File: config.mk
export PLATFORM = ihp-sg13g2
export DESIGN_NAME = pipeline_hazard_ctrl_flat
export DESIGN_NICKNAME = d
export VERILOG_FILES = /design/src/rtl/hazard_pkg.sv /design/src/rtl/pipeline_hazard_ctrl_if.sv /design/src/rtl/hazard_sat_counter.sv /design/src/rtl/pipeline_hazard_ctrl.sv /design/src/flat_wrapper.sv
export SDC_FILE = /design/constraint.sdc
export NUM_CORES = 1
export LEC_CHECK = 0
export BUFFER_PORTS_ARGS = -buffer_cell sg13g2_buf_2
export CORE_AREA = 30 30 93 96
export DETAILED_ROUTE_END_ITERATION = 12
export DIE_AREA = 0 0 123 126
export SYNTH_ARGS = -nofsm -noshare
export SYNTH_HDL_FRONTEND = slang
export SYNTH_SLANG_ARGS = --single-unit
File: constraint.sdc
create_clock -name clk -period 2.1 [get_ports clk]
set_input_delay 0.63 -clock clk [delete_from_list [all_inputs] [get_ports clk]]
set_output_delay 0.63 -clock clk [all_outputs]
set_load 0.05 [all_outputs]
File: src/rtl/hazard_pkg.sv
// Shared types and constants for the pipeline hazard controller.
// The 2-bit state encodings are also consumed by the pipeline debug bus.
package hazard_pkg;

  localparam int REG_ADDR_W_DEF = 5;

  localparam logic [1:0] HZ_ST_RUN      = 2'd0;
  localparam logic [1:0] HZ_ST_LOAD_USE = 2'd1;
  localparam logic [1:0] HZ_ST_FLUSH    = 2'd2;
  localparam logic [1:0] HZ_ST_MEM_WAIT = 2'd3;

  typedef enum logic [1:0] {
    RUN      = HZ_ST_RUN,
    LOAD_USE = HZ_ST_LOAD_USE,
    FLUSH    = HZ_ST_FLUSH,
    MEM_WAIT = HZ_ST_MEM_WAIT
  } hz_state_t;

  // Resolved action for the current cycle, after priority and state masking.
  typedef enum logic [1:0] {
    ACT_NONE,
    ACT_BUBBLE,
    ACT_FLUSH,
    ACT_FREEZE
  } hz_action_t;

endpackage

File: src/rtl/pipeline_hazard_ctrl_if.sv
// Hazard controller bundle: pipeline hazard inputs and stage controls.
// Performance counters exist only when HAZARD_PERF_CNT_EN is defined.
interface pipeline_hazard_ctrl_if #(
  parameter int REG_ADDR_W = hazard_pkg::REG_ADDR_W_DEF,
  parameter int CNT_W      = 32
);
  logic [REG_ADDR_W-1:0] id_rs1;
  logic [REG_ADDR_W-1:0] id_rs2;
  logic                  id_uses_rs2;
  logic                  id_ex_mem_read;
  logic [REG_ADDR_W-1:0] id_ex_rd;
  logic                  ex_branch_taken;
  logic                  mem_req;
  logic                  mem_ready;

  logic                  pc_write;
  logic                  if_id_write;
  logic                  if_id_flush;
  logic                  id_ex_write;
  logic                  id_ex_flush;
  logic                  ex_mem_write;
  logic                  mem_wb_bubble;
  logic [1:0]            hz_state;
`ifdef HAZARD_PERF_CNT_EN
  logic [CNT_W-1:0]      stall_cycles;
  logic [CNT_W-1:0]      flush_events;
`endif

  modport master (
    output id_rs1, id_rs2, id_uses_rs2, id_ex_mem_read, id_ex_rd,
           ex_branch_taken, mem_req, mem_ready,
    input  pc_write, if_id_write, if_id_flush, id_ex_write, id_ex_flush,
           ex_mem_write, mem_wb_bubble, hz_state
`ifdef HAZARD_PERF_CNT_EN
   ,input  stall_cycles, flush_events
`endif
  );

  modport slave (
    input  id_rs1, id_rs2, id_uses_rs2, id_ex_mem_read, id_ex_rd,
           ex_branch_taken, mem_req, mem_ready,
    output pc_write, if_id_write, if_id_flush, id_ex_write, id_ex_flush,
           ex_mem_write, mem_wb_bubble, hz_state
`ifdef HAZARD_PERF_CNT_EN
   ,output stall_cycles, flush_events
`endif
  );

endinterface

File: src/rtl/hazard_sat_counter.sv
// Saturating up-counter with enable; sticks at all-ones.
module hazard_sat_counter #(
  parameter int CNT_W = 32
) (
  input  logic             clk,
  input  logic             reset,
  input  logic             en_i,
  output logic [CNT_W-1:0] count_o
);
  logic [CNT_W-1:0] count_q, count_d;

  always_comb begin
    count_d = count_q;
    if (en_i && (count_q != {CNT_W{1'b1}})) count_d = count_q + 1'b1;
  end

  always_ff @(posedge clk or posedge reset) begin
    if (reset) count_q <= '0;
    else       count_q <= count_d;
  end

  assign count_o = count_q;

endmodule

File: src/rtl/pipeline_hazard_ctrl.sv
// Load-use / branch-flush / memory-wait sequencer for the 5-stage pipeline.
// Optional stall/flush counters are built when HAZARD_PERF_CNT_EN is defined.
module pipeline_hazard_ctrl
  import hazard_pkg::*;
(
  input  logic                   clk,
  input  logic                   reset,
  pipeline_hazard_ctrl_if.slave  hz
);
  hz_state_t  state_q, state_d;
  hz_action_t act;
  logic       memstall, loaduse, branch;

  assign memstall = hz.mem_req && !hz.mem_ready;
  assign branch   = hz.ex_branch_taken;
  assign loaduse  = hz.id_ex_mem_read && (hz.id_ex_rd != '0) &&
                    ((hz.id_ex_rd == hz.id_rs1) ||
                     (hz.id_uses_rs2 && (hz.id_ex_rd == hz.id_rs2)));

  // Priority memstall > branch > loaduse, with per-state masking.
  always_comb begin
    // NOTE: default first so every path assigns act and no latch is inferred.
    act = ACT_NONE;
    unique case (state_q)
      RUN, MEM_WAIT: begin
        if (memstall || (state_q == MEM_WAIT && !hz.mem_ready)) act = ACT_FREEZE;
        else if (branch)                                        act = ACT_FLUSH;
        else if (loaduse)                                       act = ACT_BUBBLE;
      end
      LOAD_USE: begin
        if (memstall)    act = ACT_FREEZE;
        else if (branch) act = ACT_FLUSH;
      end
      FLUSH: begin
        if (memstall) act = ACT_FREEZE;
      end
      default: act = ACT_NONE;
    endcase
  end

  always_comb begin
    unique case (act)
      ACT_FREEZE: state_d = MEM_WAIT;
      ACT_FLUSH:  state_d = FLUSH;
      ACT_BUBBLE: state_d = LOAD_USE;
      default:    state_d = RUN;
    endcase
  end

  // NOTE: async reset in the sensitivity list; sequential state uses <= only.
  always_ff @(posedge clk or posedge reset) begin
    if (reset) state_q <= RUN;
    else       state_q <= state_d;
  end

  always_comb begin
    hz.pc_write      = 1'b1;
    hz.if_id_write   = 1'b1;
    hz.if_id_flush   = 1'b0;
    hz.id_ex_write   = 1'b1;
    hz.id_ex_flush   = 1'b0;
    hz.ex_mem_write  = 1'b1;
    hz.mem_wb_bubble = 1'b0;
    hz.hz_state      = state_q;
    if (reset) begin
      hz.pc_write      = 1'b0;
      hz.if_id_write   = 1'b0;
      hz.if_id_flush   = 1'b1;
      hz.id_ex_write   = 1'b0;
      hz.id_ex_flush   = 1'b1;
      hz.ex_mem_write  = 1'b0;
      hz.mem_wb_bubble = 1'b1;
      hz.hz_state      = HZ_ST_RUN;
    end else begin
      unique case (act)
        ACT_FREEZE: begin
          hz.pc_write      = 1'b0;
          hz.if_id_write   = 1'b0;
          hz.id_ex_write   = 1'b0;
          hz.ex_mem_write  = 1'b0;
          hz.mem_wb_bubble = 1'b1;
        end
        ACT_FLUSH: begin
          hz.if_id_flush = 1'b1;
          hz.id_ex_flush = 1'b1;
        end
        ACT_BUBBLE: begin
          hz.pc_write    = 1'b0;
          hz.if_id_write = 1'b0;
          hz.id_ex_flush = 1'b1;
        end
        default: ;
      endcase
    end
  end

`ifdef HAZARD_PERF_CNT_EN
  logic stall_en, flush_en;
  assign stall_en = !reset && !hz.pc_write;
  assign flush_en = !reset && hz.if_id_flush;

  hazard_sat_counter #(.CNT_W($bits(hz.stall_cycles))) u_stall_cnt (
    .clk     (clk),
    .reset   (reset),
    .en_i    (stall_en),
    .count_o (hz.stall_cycles)
  );

  hazard_sat_counter #(.CNT_W($bits(hz.flush_events))) u_flush_cnt (
    .clk     (clk),
    .reset   (reset),
    .en_i    (flush_en),
    .count_o (hz.flush_events)
  );
`endif

endmodule

File: src/flat_wrapper.sv
// flat-port wrapper written by rule: the top's interface ports become plain ports
module pipeline_hazard_ctrl_flat import hazard_pkg::*;
  (clk, reset, hz_id_rs1, hz_id_rs2, hz_id_uses_rs2, hz_id_ex_mem_read, hz_id_ex_rd, hz_ex_branch_taken, hz_mem_req, hz_mem_ready, hz_pc_write, hz_if_id_write, hz_if_id_flush, hz_id_ex_write, hz_id_ex_flush, hz_ex_mem_write, hz_mem_wb_bubble, hz_hz_state);
  pipeline_hazard_ctrl_if hz_i ();
  input  logic clk;
  input  logic reset;
  input wire logic [$bits(hz_i.id_rs1)-1:0] hz_id_rs1;
  input wire logic [$bits(hz_i.id_rs2)-1:0] hz_id_rs2;
  input wire logic [$bits(hz_i.id_uses_rs2)-1:0] hz_id_uses_rs2;
  input wire logic [$bits(hz_i.id_ex_mem_read)-1:0] hz_id_ex_mem_read;
  input wire logic [$bits(hz_i.id_ex_rd)-1:0] hz_id_ex_rd;
  input wire logic [$bits(hz_i.ex_branch_taken)-1:0] hz_ex_branch_taken;
  input wire logic [$bits(hz_i.mem_req)-1:0] hz_mem_req;
  input wire logic [$bits(hz_i.mem_ready)-1:0] hz_mem_ready;
  output wire logic [$bits(hz_i.pc_write)-1:0] hz_pc_write;
  output wire logic [$bits(hz_i.if_id_write)-1:0] hz_if_id_write;
  output wire logic [$bits(hz_i.if_id_flush)-1:0] hz_if_id_flush;
  output wire logic [$bits(hz_i.id_ex_write)-1:0] hz_id_ex_write;
  output wire logic [$bits(hz_i.id_ex_flush)-1:0] hz_id_ex_flush;
  output wire logic [$bits(hz_i.ex_mem_write)-1:0] hz_ex_mem_write;
  output wire logic [$bits(hz_i.mem_wb_bubble)-1:0] hz_mem_wb_bubble;
  output wire logic [$bits(hz_i.hz_state)-1:0] hz_hz_state;
  assign hz_i.id_rs1 = hz_id_rs1;
  assign hz_i.id_rs2 = hz_id_rs2;
  assign hz_i.id_uses_rs2 = hz_id_uses_rs2;
  assign hz_i.id_ex_mem_read = hz_id_ex_mem_read;
  assign hz_i.id_ex_rd = hz_id_ex_rd;
  assign hz_i.ex_branch_taken = hz_ex_branch_taken;
  assign hz_i.mem_req = hz_mem_req;
  assign hz_i.mem_ready = hz_mem_ready;
  assign hz_pc_write = hz_i.pc_write;
  assign hz_if_id_write = hz_i.if_id_write;
  assign hz_if_id_flush = hz_i.if_id_flush;
  assign hz_id_ex_write = hz_i.id_ex_write;
  assign hz_id_ex_flush = hz_i.id_ex_flush;
  assign hz_ex_mem_write = hz_i.ex_mem_write;
  assign hz_mem_wb_bubble = hz_i.mem_wb_bubble;
  assign hz_hz_state = hz_i.hz_state;
  pipeline_hazard_ctrl u_core (.clk(clk), .reset(reset), .hz(hz_i));
endmodule
## Word-level counts from Yosys, hierarchy flattened

Index checks and enable logic that the tools add are counted.

- Bits in writable memories: 0
- Word-level logic and storage cells: 41
- Output and inout bits: 9
- Latch bits: 0
- Input port bits: 22
- ROM bits: 0
- Memories: 0
- Register bits: 2

- Reductions and logical operators: 13
- Equality and inequality tests: 8
- Bitwise gates (word level): 0
- Shifts and indexed selects: 0
- $lt $le $gt $ge: 0
- $add $sub $neg: 0
- Multipliers: 0
- Divide/modulo/power cells: 0
- Multiplexer cells: 19

Operator list:

| kind | count |
|---|---|
| $mux 2 | 6 |
| $pmux 2 s3 | 2 |
| $mux 1 | 11 |
| $eq 5x5->1 | 2 |
| $eq 2x2->1 const B | 4 |
| $reduce_or 2->1 | 3 |
| $logic_and 1x1->1 | 5 |
| $reduce_bool 5->1 | 1 |
| $eq 2x1->1 const B | 2 |
| $logic_not 2->1 | 1 |
| $logic_or 1x1->1 | 2 |
| $logic_not 1->1 | 1 |

## Logic depth before layout (Yosys ltp)

Gate-level depths: netlist of the first run.

- Depth in word-level cells: 12
- Gate-level depth with buffers: 6
- Gate-level depth less buffers: 5

## Least setup slack after synthesis of the first run

Ideal clock, no wire load.

- Kind: input to output
- Start point: input hz_mem_req
- End point: output hz_pc_write
- Data required time: 1.470 ns
- Arrival: 1.768 ns
- Path buffers: 1
- Setup slack: -0.298 ns
- Cell stages on the path: 4
- Path through: a21oi_1 o21ai_1 nor2_1 buf_1

- Word-level cells in the longest chain between the ends: 8
- Elaborated cells between the ends (all ways): 11
- Classes of those cells: eq/ne: 2; mux: 6; reduce/logical: 3

Ends and longest elaborated chain:

| item | line | source |
|---|---|---|
| from (decl) | flat_wrapper.sv:13 | `input wire logic [$bits(hz_i.mem_req)-1:0] hz_mem_req;` |
| $logic_and 1x1->1 (*) | pipeline_hazard_ctrl.sv:14 | `assign memstall = hz.mem_req && !hz.mem_ready;` |
| $logic_or 1x1->1 | pipeline_hazard_ctrl.sv:26 | `if (memstall \|\| (state_q == MEM_WAIT && !hz.mem_ready)) act = ACT_FREEZE;` |
| $mux 2 | pipeline_hazard_ctrl.sv:26 |  |
| $pmux 2 s3 (*) | pipeline_hazard_ctrl.sv:24 | `unique case (state_q)` |
| $eq 2x1->1 / $eq 2x2->1 (equally long branches) | - |  |
| $reduce_or 2->1 (no line) (*) | - |  |
| $mux 1 (*) (2 in a row) | - |  |
| to (decl) | flat_wrapper.sv:15 | `output wire logic [$bits(hz_i.pc_write)-1:0] hz_pc_write;` |

Mark *: on every way between the ends. The rest lies on a longest branch, timed or not.

## Worst setup path in the final report of the first run

- Start point: input hz_id_rs2[1]
- End point: output hz_pc_write

- Word-level cells in the longest chain between the ends: 12
- Elaborated cells between the ends (all ways): 13
- Classes of those cells: eq/ne: 3; mux: 6; reduce/logical: 4

Ends and longest elaborated chain:

| item | line | source |
|---|---|---|
| from (decl) | flat_wrapper.sv:8 | `input wire logic [$bits(hz_i.id_rs2)-1:0] hz_id_rs2;` |
| $eq 5x5->1 (*) | pipeline_hazard_ctrl.sv:18 | `(hz.id_uses_rs2 && (hz.id_ex_rd == hz.id_rs2)));` |
| $logic_and 1x1->1 (*) | pipeline_hazard_ctrl.sv:18 |  |
| $logic_or 1x1->1 (*) | pipeline_hazard_ctrl.sv:17 | `((hz.id_ex_rd == hz.id_rs1) \|\|` |
| $logic_and 1x1->1 (*) | pipeline_hazard_ctrl.sv:16 | `assign loaduse = hz.id_ex_mem_read && (hz.id_ex_rd != '0) &&` |
| $mux 1 (*) | pipeline_hazard_ctrl.sv:28 | `else if (loaduse) act = ACT_BUBBLE;` |
| $mux 2 (*) | pipeline_hazard_ctrl.sv:27 | `else if (branch) act = ACT_FLUSH;` |
| $mux 2 (*) | pipeline_hazard_ctrl.sv:26 |  |
| $pmux 2 s3 (*) | pipeline_hazard_ctrl.sv:24 |  |
| $eq 2x1->1 / $eq 2x2->1 (equally long branches) | pipeline_hazard_ctrl.sv:75 | `unique case (act)` |
| $reduce_or 2->1 (no line) (*) | - |  |
| $mux 1 (*) | pipeline_hazard_ctrl.sv:75 |  |
| $mux 1 (*) | pipeline_hazard_ctrl.sv:65 | `if (reset) begin` |

Marks and branches as above.

==> metrics list, run 1 <==
- The run finished, with violations left.
- Violated checks: setup timing
- Overall routing resource usage: 0.0205
* Origin of the critical flop-to-flop path: u_core.state_q[1]$_DFF_PP0_
* Largest net degree at the start of global routing: 6
- Hpwl dp: about 2000 um
* Number of max-slew violations in the final report: 0
- In the finished design, the share of the clock period the worst path needs comes to 1.02.
- Most flops, register: u_core.state_q
- Setup crit end kind: output port
- Lkg Pwr: approximately 0.20 uW
- Measured against the total synthesized area, the mux share comes to 0.
- Multi-input gate area: around 400 um^2
- In this run, placement finished with an instance count of 74.
* Critical path start-end classification: in2out
- After global routing the overflow that remains totals 0.
* Number of cell instances on the worst register-to-register path: 4
- Summed over all failing endpoints, the final setup total negative slack is -98.4 ps.
- Number of design-rule violations left by the first detailed-router iteration: 13
- Hold path start: u_core.state_q[0]$_DFF_PP0_
- At the end of routability-driven placement, the weighted congestion stood at 0.563.
- Data required time at the worst endpoint: about 1500 ps
- Synthesis produced a netlist with a net count of slightly above 60.
* Commonest cells post-synth: 8 x xor2_1, 3 x inv_1, 3 x nor2b_1, 3 x o21ai_1, 3 x xnor2_1
- Power per unit of standard cell area: around 190 nW/um^2
* Final worst-path setup slack: -44.9 ps
- The initial utilization of the core area, before any placement, comes to 0.129.
- Vias post-DR: between 300 and 400
- Count of antenna diodes in the layout: 0
- Max-cap violations in this run came to 0.
- In this run the worst hold path is classified as reg2reg.
* Number of detailed-routing iterations run before antenna repair: 2
* Clock latency on the worst-skew pair: approximately 130 ps
- The core region is about 4000 um^2.
- CTS built an H-tree with a depth of 1.
- Worst vdd ir: approximately 0.64 mV
* Post-synthesis to final-layout area growth: 91.5%
- Total chip power: 191 uW
* Avg WL per Cell: 29.3 um
- Clock tree synthesis inserted a total of 3 buffers.
- Time the worst path needs with I/O delays and setup: ~2100 ps
* Post-route clock skew: between 0.015 and 0.02 ps
* Post-layout net count: 101
- Along the worst hold path, the cell count comes to 4.
- Pins over their fanout limit: 0
* Most frequently used cell type in the post-synthesis netlist: xor2_1
* Post-route insts no fill: slightly below 80
- For this run, design rule violations remaining after detail routing come to 0.
- Power share of the combinational group: 0.478
- For this run, the register share of the synthesized area comes to 0.190.
- The tree is rooted in a buf_2.
- Largest registers ranked by flip-flop count: u_core.state_q x2
* Psw: 62.4 uW
* Source of the critical timing path: hz_id_rs2[1]
- The first global-routing pass estimated roughly 3200 um of wire.
- The clock passes through at most 2 buffers.
- Normalized max-slew margin: 0.916
* Arrival time of the worst setup path: between 1500 and 2000 ps
* Main combinational cell family by area after synthesis: XOR/XNOR gates
* Post-Route WL: 2260 um
- Proportion of layout cells with a drive suffix above 1: 0.519
* Register cell area after layout: ~100 um^2
- The synthesized design spends more area on one cell type than any other, namely xor2_1.
* Most instantiated flip-flop cell in the synthesis netlist: dfrbpq_1
- Flop pwr share: 0.305
- Total of warnings raised by yosys: 1
- Timing analysis after detailed placement gives a worst setup slack of -114 ps.
- Min Hold Slack: 456 ps
* Y dimension of the die: ~130 um
- Post-Syn Instances: 40
* Port-buffer cells: 30
- Via-per-instance ratio: approximately 4.7
- The share of total power dissipated in the clock network is 0.217.
* Unrepaired setup endpoints after global routing: true
* CTS clk-pin slew, worst paths: approximately 20 ps
- 31 I/O pins were placed.
- The cell area that synthesis handed to floorplanning was just over 500 um^2.
* Horizontal die dimension: 123 um
- The number of global-route vias before repair came to between 400 and 500.
- Setup violations remaining at the end of the flow were counted as 3.
- Of the total power, the share spent switching nets is 0.327.
- In this run, synthesis produced a sequential element count of 2.
- Least-Margin Pin Slew: 210 ps
* Internal power of the cells: 129 uW
- Final hold viol count: 0
- The floorplan has 17 rows.
* Maximum fanout along the worst path: 2
* Cells taking the most area after synthesis: xor2_1 23%, dfrbpq_1 19%, xnor2_1 8.5%, nor2b_1 5.3%, o21ai_1 5.3%
- Simple-Gate Fraction of Synth Area: 0.275
- The tree built by TritonCTS fans out to 2 sinks.
- Counting the fill cells in the layout gives slightly below 300.
* Post-CTS Setup Bufs: 0
* Number of distinct library cells after synthesis: 18
- Area share of the leading cell type in the synthesized netlist: 0.225
* F_max: 466 MHz
* Element type at the critical path start: input pin
* Mean post-synth cell area: about 13 um^2
- Number of flip-flops in the largest register: 2
* Total die area: 15500 um^2
- The area fraction in compound gates after synthesis came to 0.165.
* Antenna violations before repair: 0
- During tapcell insertion the tool placed 0 well taps.
- Once detail routing completed, the nets flagged for antenna violations numbered 0.
- Of the total synthesized cell area, the portion taken by XOR and XNOR cells is 0.310.
- TritonCTS clock tree: built
power by group through the flow:
stage,Combinational (uW),Clock (uW),Sequential [uW]
after floorplan,51.0,0,57.7
after global placement,77.1,0,58.4
final,91.4,41.5,58.3
after global routing,97.2,46.5,58.6
after detailed placement,78.0,0,58.5
after CTS,90.9,42.9,58.1
final timing paths:
kind	slack (ps)	to
worst max-delay path	-40	hz_pc_write
min in group asynchronous	760	u_core.state_q[1]$_DFF_PP0_
worst max register to register	1260	u_core.state_q[0]$_DFF_PP0_
max in group asynchronous	1320	u_core.state_q[0]$_DFF_PP0_
worst min register to register	460	u_core.state_q[1]$_DFF_PP0_
worst min-delay path	460	u_core.state_q[1]$_DFF_PP0_
metrics by stage:
step / utilization / area [um^2]
final: 0.246 / 987
after global routing: 0.246 / 987
after CTS: 0.241 / 965
after detailed placement: 0.206 / 827
after global placement: 0.206 / 827
after floorplan: - / 559
layer usage:
metal	share of wire	up-vias	wire [um]	GRT usage
Metal2	0.50	151	1130	0.0454
Metal4	0	0	0	0
Metal3	0.50	0	1130	0.0374
Metal5	0	-	0	0
Metal1	-	208	-	-
repair_timing:
item,4_1_cts,5_1_grt
gates resized for setup,12,1
endpoints found under the setup margin,3,3
cloned,0,0
pin swaps,7,1
hold buffers,0,0
placed cells by master, fill, tap and decap left out, drive strengths merged, types with 2 or more instances in the layout:
| master | instances |
|---|---|
| nor2b | 3 |
| a21oi | 2 |
| dfrbpq | 2 |
| nand2b | 2 |
| o21ai | 3 |
| nor2 | 2 |
| buf | 39 |
| xnor2 | 3 |
| a21o | 2 |
| xor2 | 8 |
| inv | 3 |
| nand3 | 2 |
critical path, stage by stage:
cell and delay (ps):
buf_8 60, xor2_1 110, nor4_2 150, nand3_1 90
a221oi_1 180, buf_2 130, nor2_2 50, buf_8 110
kinds of logic after synthesis:
kind of cell              count (synthesis)
AOI/OAI and AO/OA                         8
xor gates and xnor gates                 11
buffers and inverters                     5
DFF                                       2
and+or+nand+nor                          14
final cells by class:
class,instances,area share
repair buffers,36,0.447
multi-input cells,33,0.408
flip-flops and latches,2,0.0993
clock buffers,3,0.0276
inverters,3,0.0184
(Power assumes the default switching activity.)
==> run 2, diff against run 1 <==
- SETUP_SLACK_MARGIN: unset -> 0.02
- clock period: 2.1 -> 1.98 ns (I/O delays scaled with it)
==> run 2 against run 1 <==
The run still ends with setup timing unresolved. Clock power is 3% higher. Critical path depth is the same. Via count increased by 11%. Critical path type unchanged.
==> metrics list, run 2 (synthesized netlist as in run 1, its figures left out) <==
* Unrepaired setup endpoints after global routing: true
* Time the worst path needs with I/O delays and setup: around 2100 ps
- RR Endpoint: u_core.state_q[0]$_DFF_PP0_
- Worst vdd ir: between 0.5 and 0.6 mV
- The worst hold path terminates at u_core.state_q[1]$_DFF_PP0_.
- Final hold viol count: 0
- Number of primary I/O pins: 31
- Final worst path period share: 1.05
- The worst setup path is launched from an input pin.
- Y dimension of the die: 126 um
- Post-synthesis to final-layout area growth: 103%
* Worst hold path stage count: 3
- Antenna violations before repair: 0
* Most flops, register: u_core.state_q
- Setup crit end kind: output port
* Violated checks: setup timing
- TritonCTS built the clock tree.
- Leading cell types in the layout, fill and taps excluded: 26 x buf_2, 8 x xor2_1, 5 x buf_8, 5 x buf_1
- The number of max-fanout violations in the final report is 0.
* # Max-Cap Violations: 0
* Register cell area after layout: ~100 um^2
- For this design, the sink count on the clock tree is 2.
- Remaining antenna violation count: 0
* # rows: 17
- Number of flip-flops in the largest register: 2
- In the global route stage, overall resource usage came out at 0.0211.
- Final worst-path setup slack: -101 ps
* Vias in the first global route: 414
- The clock passes through at most 2 buffers.
* Tap Cells: 0
* Total DRC errors in the routed layout: 0
- Number of max-slew violations in the final report: 0
- Detailed placement finished with a half-perimeter wire length of 2070 um.
* Number of design-rule violations left by the first detailed-router iteration: 15
- The die covers around 15000 um^2.
- Across all layers, the routed design uses 397 vias.
- At the worst endpoint, the arrival time is 1490 ps.
- Power per unit of standard cell area: ~200 nW/um^2
- Origin of the critical flop-to-flop path: u_core.state_q[0]$_DFF_PP0_
* Sum of negative setup slack: -264 ps
- Of the cells placed in the final design, the portion with a size suffix greater than 1 is 0.532.
* Critical path start-end classification: in2out
- The critical path goes through buf_16, xor2_1, nor4_2, nand3_1, a221oi_1, buf_2, nor2_2, buf_8.
- The net count of the finished layout is ~100.
- The filler cells instantiated in the layout total between 200 and 300.
* Largest registers ranked by flip-flop count: u_core.state_q x2
- Post-CTS Setup Bufs: 0
- Path category of the worst min-delay check: reg2reg
* Via-per-instance ratio: 5.16
* Normalized max-slew margin: 0.914
- Post-route clock skew: approximately 0.14 ps
- The flow ran to the end, but the final reports show violations.
* Clock latency on the worst-skew pair: about 130 ps
- Setup-violating endpoint count in the final report: 3
* Post-Route WL: between 2000 and 2500 um
- Horizontal die dimension: 123 um
- Critical Path Slowest Stage Cell: a221oi_1
- Commonest non-fill, non-tap cell in the layout: buf_2
- CTS Root Cell: buf_2
- In this run the worst path has a maximum fanout of 2.
- Lkg Pwr: between 0.15 and 0.2 uW
- The repair_antennas step left the layout with diodes totalling 0.
* Multi-input gate area: just over 400 um^2
- Number of detailed-routing iterations run before antenna repair: 3
* Number of cell instances on the worst register-to-register path: 4
- Maximum level of the CTS H-tree: 1
- The first global-routing pass estimated 3130 um of wire.
- After clock tree synthesis, the clock-pin slew on the worst setup and hold paths is 20 ps.
- For this configuration, the core starts out at a cell density of 0.129.
- The floorplan step defined a core boundary enclosing between 4000 and 5000 um^2.
- Input and output buffers added on the ports amount to 30.
- Avg WL per Cell: between 30 and 40 um
- Least-Margin Pin Slew: between 200 and 250 ps
- Share of the core filled with cells: 0.261
- Largest net degree at the start of global routing: 6
* Final estimated routing congestion in global placement: 0.525
* Data required time at the worst endpoint: around 1400 ps
- TritonCTS buffer count: 3
- Min Hold Slack: around 450 ps
* Crit-path max cell delay: between 150 and 200 ps
- Register-to-register setup slack: 1140 ps
- Global route total overflow: 0
- F_max: 481 MHz
- Hold path start: u_core.state_q[1]$_DFF_PP0_
run 2: cell types whose count changed in the layout (fill, tap and decap cells not counted):
| cell | delta |
|---|---|
| a21o_1 | -1 |
| a21o_2 | +1 |
| buf_16 | +2 |
| buf_2 | -1 |
| buf_8 | -1 |
run 2: where the power goes:
group          internal [uW]  switching (uW)  total [uW]
clock                   29.3            13.1        42.6
combinational           54.0            49.9         104
sequential              58.4            3.36        61.8
run 2: worst max-delay path: cells and delay by family:
kind	cells	cell delay, ps
simple gates	3	300
xor+xnor	1	100
compound gates	1	190
buf+inv	3	300
run 2: worst max-delay path by stage:
stage / startpoint / slack [ps] / endpoint / cells after the start
after global placement: hz_id_ex_rd[2] / -110 / hz_if_id_write / 8
after floorplan: hz_mem_req / -200 / hz_pc_write / 4
after detailed placement: hz_id_ex_rd[2] / -140 / hz_if_id_write / 8
after CTS: hz_id_rs2[2] / -110 / hz_if_id_write / 8
final: hz_id_rs2[1] / -100 / hz_pc_write / 8
after global routing: hz_id_rs2[1] / -170 / hz_pc_write / 8
run 2: routing by layer:
| layer | up-vias | part of all wire | routed length [um] | global-route usage |
|---|---|---|---|---|
| Metal5 | - | 0 | 0 | 0 |
| Metal2 | 186 | 0.55 | 1300 | 0.0487 |
| Metal3 | 2 | 0.44 | 1040 | 0.0371 |
| Metal1 | 209 | - | - | - |
| Metal4 | 0 | 0.0034 | 8 | 0 |
run 2: metrics by stage:
| step | setup slack, ps | std cells | instance area (um^2) | total power (uW) |
|---|---|---|---|---|
| after floorplan | -198 | 40 | 561 | 116 |
| after global routing | -167 | 77 | 1050 | 219 |
| final | -101 | 77 | 1050 | 208 |
| after CTS | -109 | 77 | 965 | 202 |
| after global placement | -110 | 74 | 829 | 144 |
| after detailed placement | -142 | 74 | 829 | 146 |
run 2: repair_timing:
action                                 in CTS  in global routing
pin swaps                                   2                  5
endpoints found under the hold margin       0                  0
resized for setup                          11                  5
cloned                                      0                  0
hold buffers                                0                  0
setup endpoints to repair                   3                  3
run 2: final cells by class:
cell class / instances / area share
Sequential cell: 2 / 0.0936
Timing Repair Buffer: 36 / 0.477
Multi-Input combinational cell: 33 / 0.386
Clock buffer: 3 / 0.0260
Inverter: 3 / 0.0173
==> run 3, diff against run 2 <==
- PLACE_DENSITY: unset -> 0.4
- SETUP_SLACK_MARGIN: 0.02 -> 0.4
==> run 3 against run 2 <==
The flow still finishes with violations (setup timing). Worst hold slack gained 5.0 ps. Register-to-register slack barely moved. Clock skew rose by 4.4 ps. Final cell count grew 3.9%. Critical endpoint unchanged.
==> metrics list, run 3 (synthesized netlist as in run 1, its figures left out) <==
- Run status: finished with violations
- Violated checks: setup timing
- Entering global routing, the biggest net connects 6 pins.
* Power per unit of standard cell area: approximately 200 nW/um^2
- Internal power of the cells: approximately 150 uW
* TritonCTS clock tree: built
- CTS built an H-tree with a depth of 1.
- Across the VDD grid, the largest voltage drop is ~0.72 mV.
* Antenna violations before repair: 0
- The worst hold path belongs to the class reg2reg.
* Post-route clock skew: between 4 and 5 ps
* Total die area: 15500 um^2
- Part of the power in the clock network: 0.211
- Count of antenna diodes in the layout: 0
* Post-route insts no fill: 80
* Number of primary I/O pins: 31
- Final hold viol count: 0
- After clock tree synthesis, the flow added hold-fix buffers numbering 0.
- The final count of pins violating max slew came to 0.
* # clock sinks: 2
- Starting density of the core: 0.129
- Dividing the detail-routed via count by the number of cells gives about 4.6.
- Vias in the first global route: between 400 and 500
- The pre-antenna-repair detailed-routing pass consisted of 2 iterations.
- Final worst-path setup slack: -69.6 ps
* Lkg Pwr: between 0.15 and 0.2 uW
- The tool flagged a number of max-cap violations equal to 0.
- Avg WL per Cell: approximately 27 um
* Remaining antenna violation count: 0
* Psw: roughly 69 uW
- For the worst setup path, the data required time is 1390 ps.
* Vias post-DR: about 370
- Post-synthesis to final-layout area growth: 110%
* CTS Root Cell: buf_2
* Number of filler instances in the final layout: slightly below 300
* Least-Margin Pin Slew: between 150 and 200 ps
- Setup repair after global routing could not meet its margin everywhere.
- Pins over their fanout limit: 0
* Power share of the combinational group: 0.502
- Clock latency on the worst-skew pair: between 100 and 150 ps
* Overall routing resource usage: 0.0199
- Number of design-rule violations left by the first detailed-router iteration: 6
- Share of total power consumed by net switching: 0.319
- The worst setup path is launched from an input pin.
- Maximum fanout along the worst path: 2
- Routed length on Metal4: 0 um
- In this run the vertical extent of the chip is ~130 um.
* Most flops, register: u_core.state_q
- Critical path start-end classification: in2out
- In the layout the commonest cells are 24 x buf_2, 8 x xor2_1, 8 x buf_8.
* Horizontal die dimension: 123 um
* Post-Route WL: about 2200 um
- Number of flip-flops in the largest register: 2
* Arrival time of the worst setup path: about 1500 ps
- Clock-pin slew was measured on the worst setup and hold paths at around 30 ps.
- Timing analysis after detailed placement gives a worst setup slack of -134 ps.
- Total placed cells including tap cells: 74
- Global-route wire length before repair: 3160 um
- Port-buffer cells: 30
- Detailed-routed wire length on Metal3: between 800 and 900 um
* Proportion of layout cells with a drive suffix above 1: 0.538
* F_max: 488 MHz
- Cell Area, Placed: approximately 830 um^2
- Normalized max-slew margin: 0.936
- Across the placement rows, the number of tap cells is 0.
- Summing all non-filler instances in the final layout gives an area of between 1000 and 1500 um^2.
* Commonest non-fill, non-tap cell in the layout: buf_2
- Post-layout net count: approximately 100
* Global route total overflow: 0
- Time the worst path needs with I/O delays and setup: about 2000 ps
- Setup-violating endpoint count in the final report: 3
* Setup crit end kind: output port
- Of the available clock period, the critical path in the final layout requires 1.04.
- Sum of routed wire segments on Metal2: between 1000 and 1500 um
- The largest registers in the layout are u_core.state_q x2.
* Total DRC errors in the routed layout: 0
- Area of the core: around 4000 um^2
- Clock tree buffer depth: 2
- TritonCTS buffer count: 3
- Of the total power, registers draw 0.287.
* Final estimated routing congestion in global placement: roughly 0.51
- # rows: 17
run 3: cell types whose count changed in the layout (fill, tap and decap cells not counted), sizes merged:
cell  delta
buf      +3
run 3: final timing paths:
kind / start / to / slack [ps] / cells past startpoint
hold reg to reg: u_core.state_q[0]$_DFF_PP0_ / u_core.state_q[1]$_DFF_PP0_ / 460 / 4
min in group asynchronous: reset / u_core.state_q[1]$_DFF_PP0_ / 690 / 2
hold / removal: u_core.state_q[0]$_DFF_PP0_ / u_core.state_q[1]$_DFF_PP0_ / 460 / 4
setup reg to reg: u_core.state_q[1]$_DFF_PP0_ / u_core.state_q[0]$_DFF_PP0_ / 1140 / 4
max in group asynchronous: reset / u_core.state_q[0]$_DFF_PP0_ / 1260 / 2
setup / recovery: hz_id_ex_rd[2] / hz_pc_write / -70 / 8
run 3: area by class of cell:
class                           instances  area, um^2  area share
Clock buffer                            3        27.2      0.0252
Timing Repair Buffer                   39         535       0.495
Inverter                                3        20.0      0.0185
Multi-Input combinational cell         33         401       0.371
Sequential cell                         2        98.0      0.0906
run 3: timing repair:
action,in CTS,in global routing
resized for setup,22,0
setup buffers,3,0
pin swaps,3,2
endpoints found under the setup margin,7,7
run 3: per-layer routing:
layer / vias to the layer above / share of wire / GRT usage
Metal1: 217 / - / -
Metal4: 0 / 0 / 0
Metal3: 0 / 0.38 / 0.0275
Metal5: - / 0 / 0
Metal2: 154 / 0.62 / 0.0559
run 3: per-stage QoR:
step / utilization / TNS (ps) / hold slack (ps) / total power [uW]
global placement: 0.207 / -370 / 468 / 146
floorplan: - / -450 / 407 / 116
detailed placement: 0.207 / -376 / 447 / 145
CTS: 0.270 / -203 / 463 / 216
finish: 0.270 / -160 / 458 / 215
global route: 0.270 / -406 / 503 / 228
run 3: critical path, stage by stage:
cell and delay (ps):
buf_16 60, xor2_1 110, nor4_2 150, nand3_1 90
a221oi_1 180, buf_2 130, nor2_2 40, buf_4 110
run 3: power by group through the flow:
stage                     Sequential, uW  Clock (uW)  Combinational [uW]
after floorplan                     61.2           0                54.5
after global routing                62.3        50.7                 115
final                               61.8        45.4                 108
after detailed placement            62.0           0                83.3
after CTS                           61.7        44.3                 110
after global placement              62.3           0                83.7
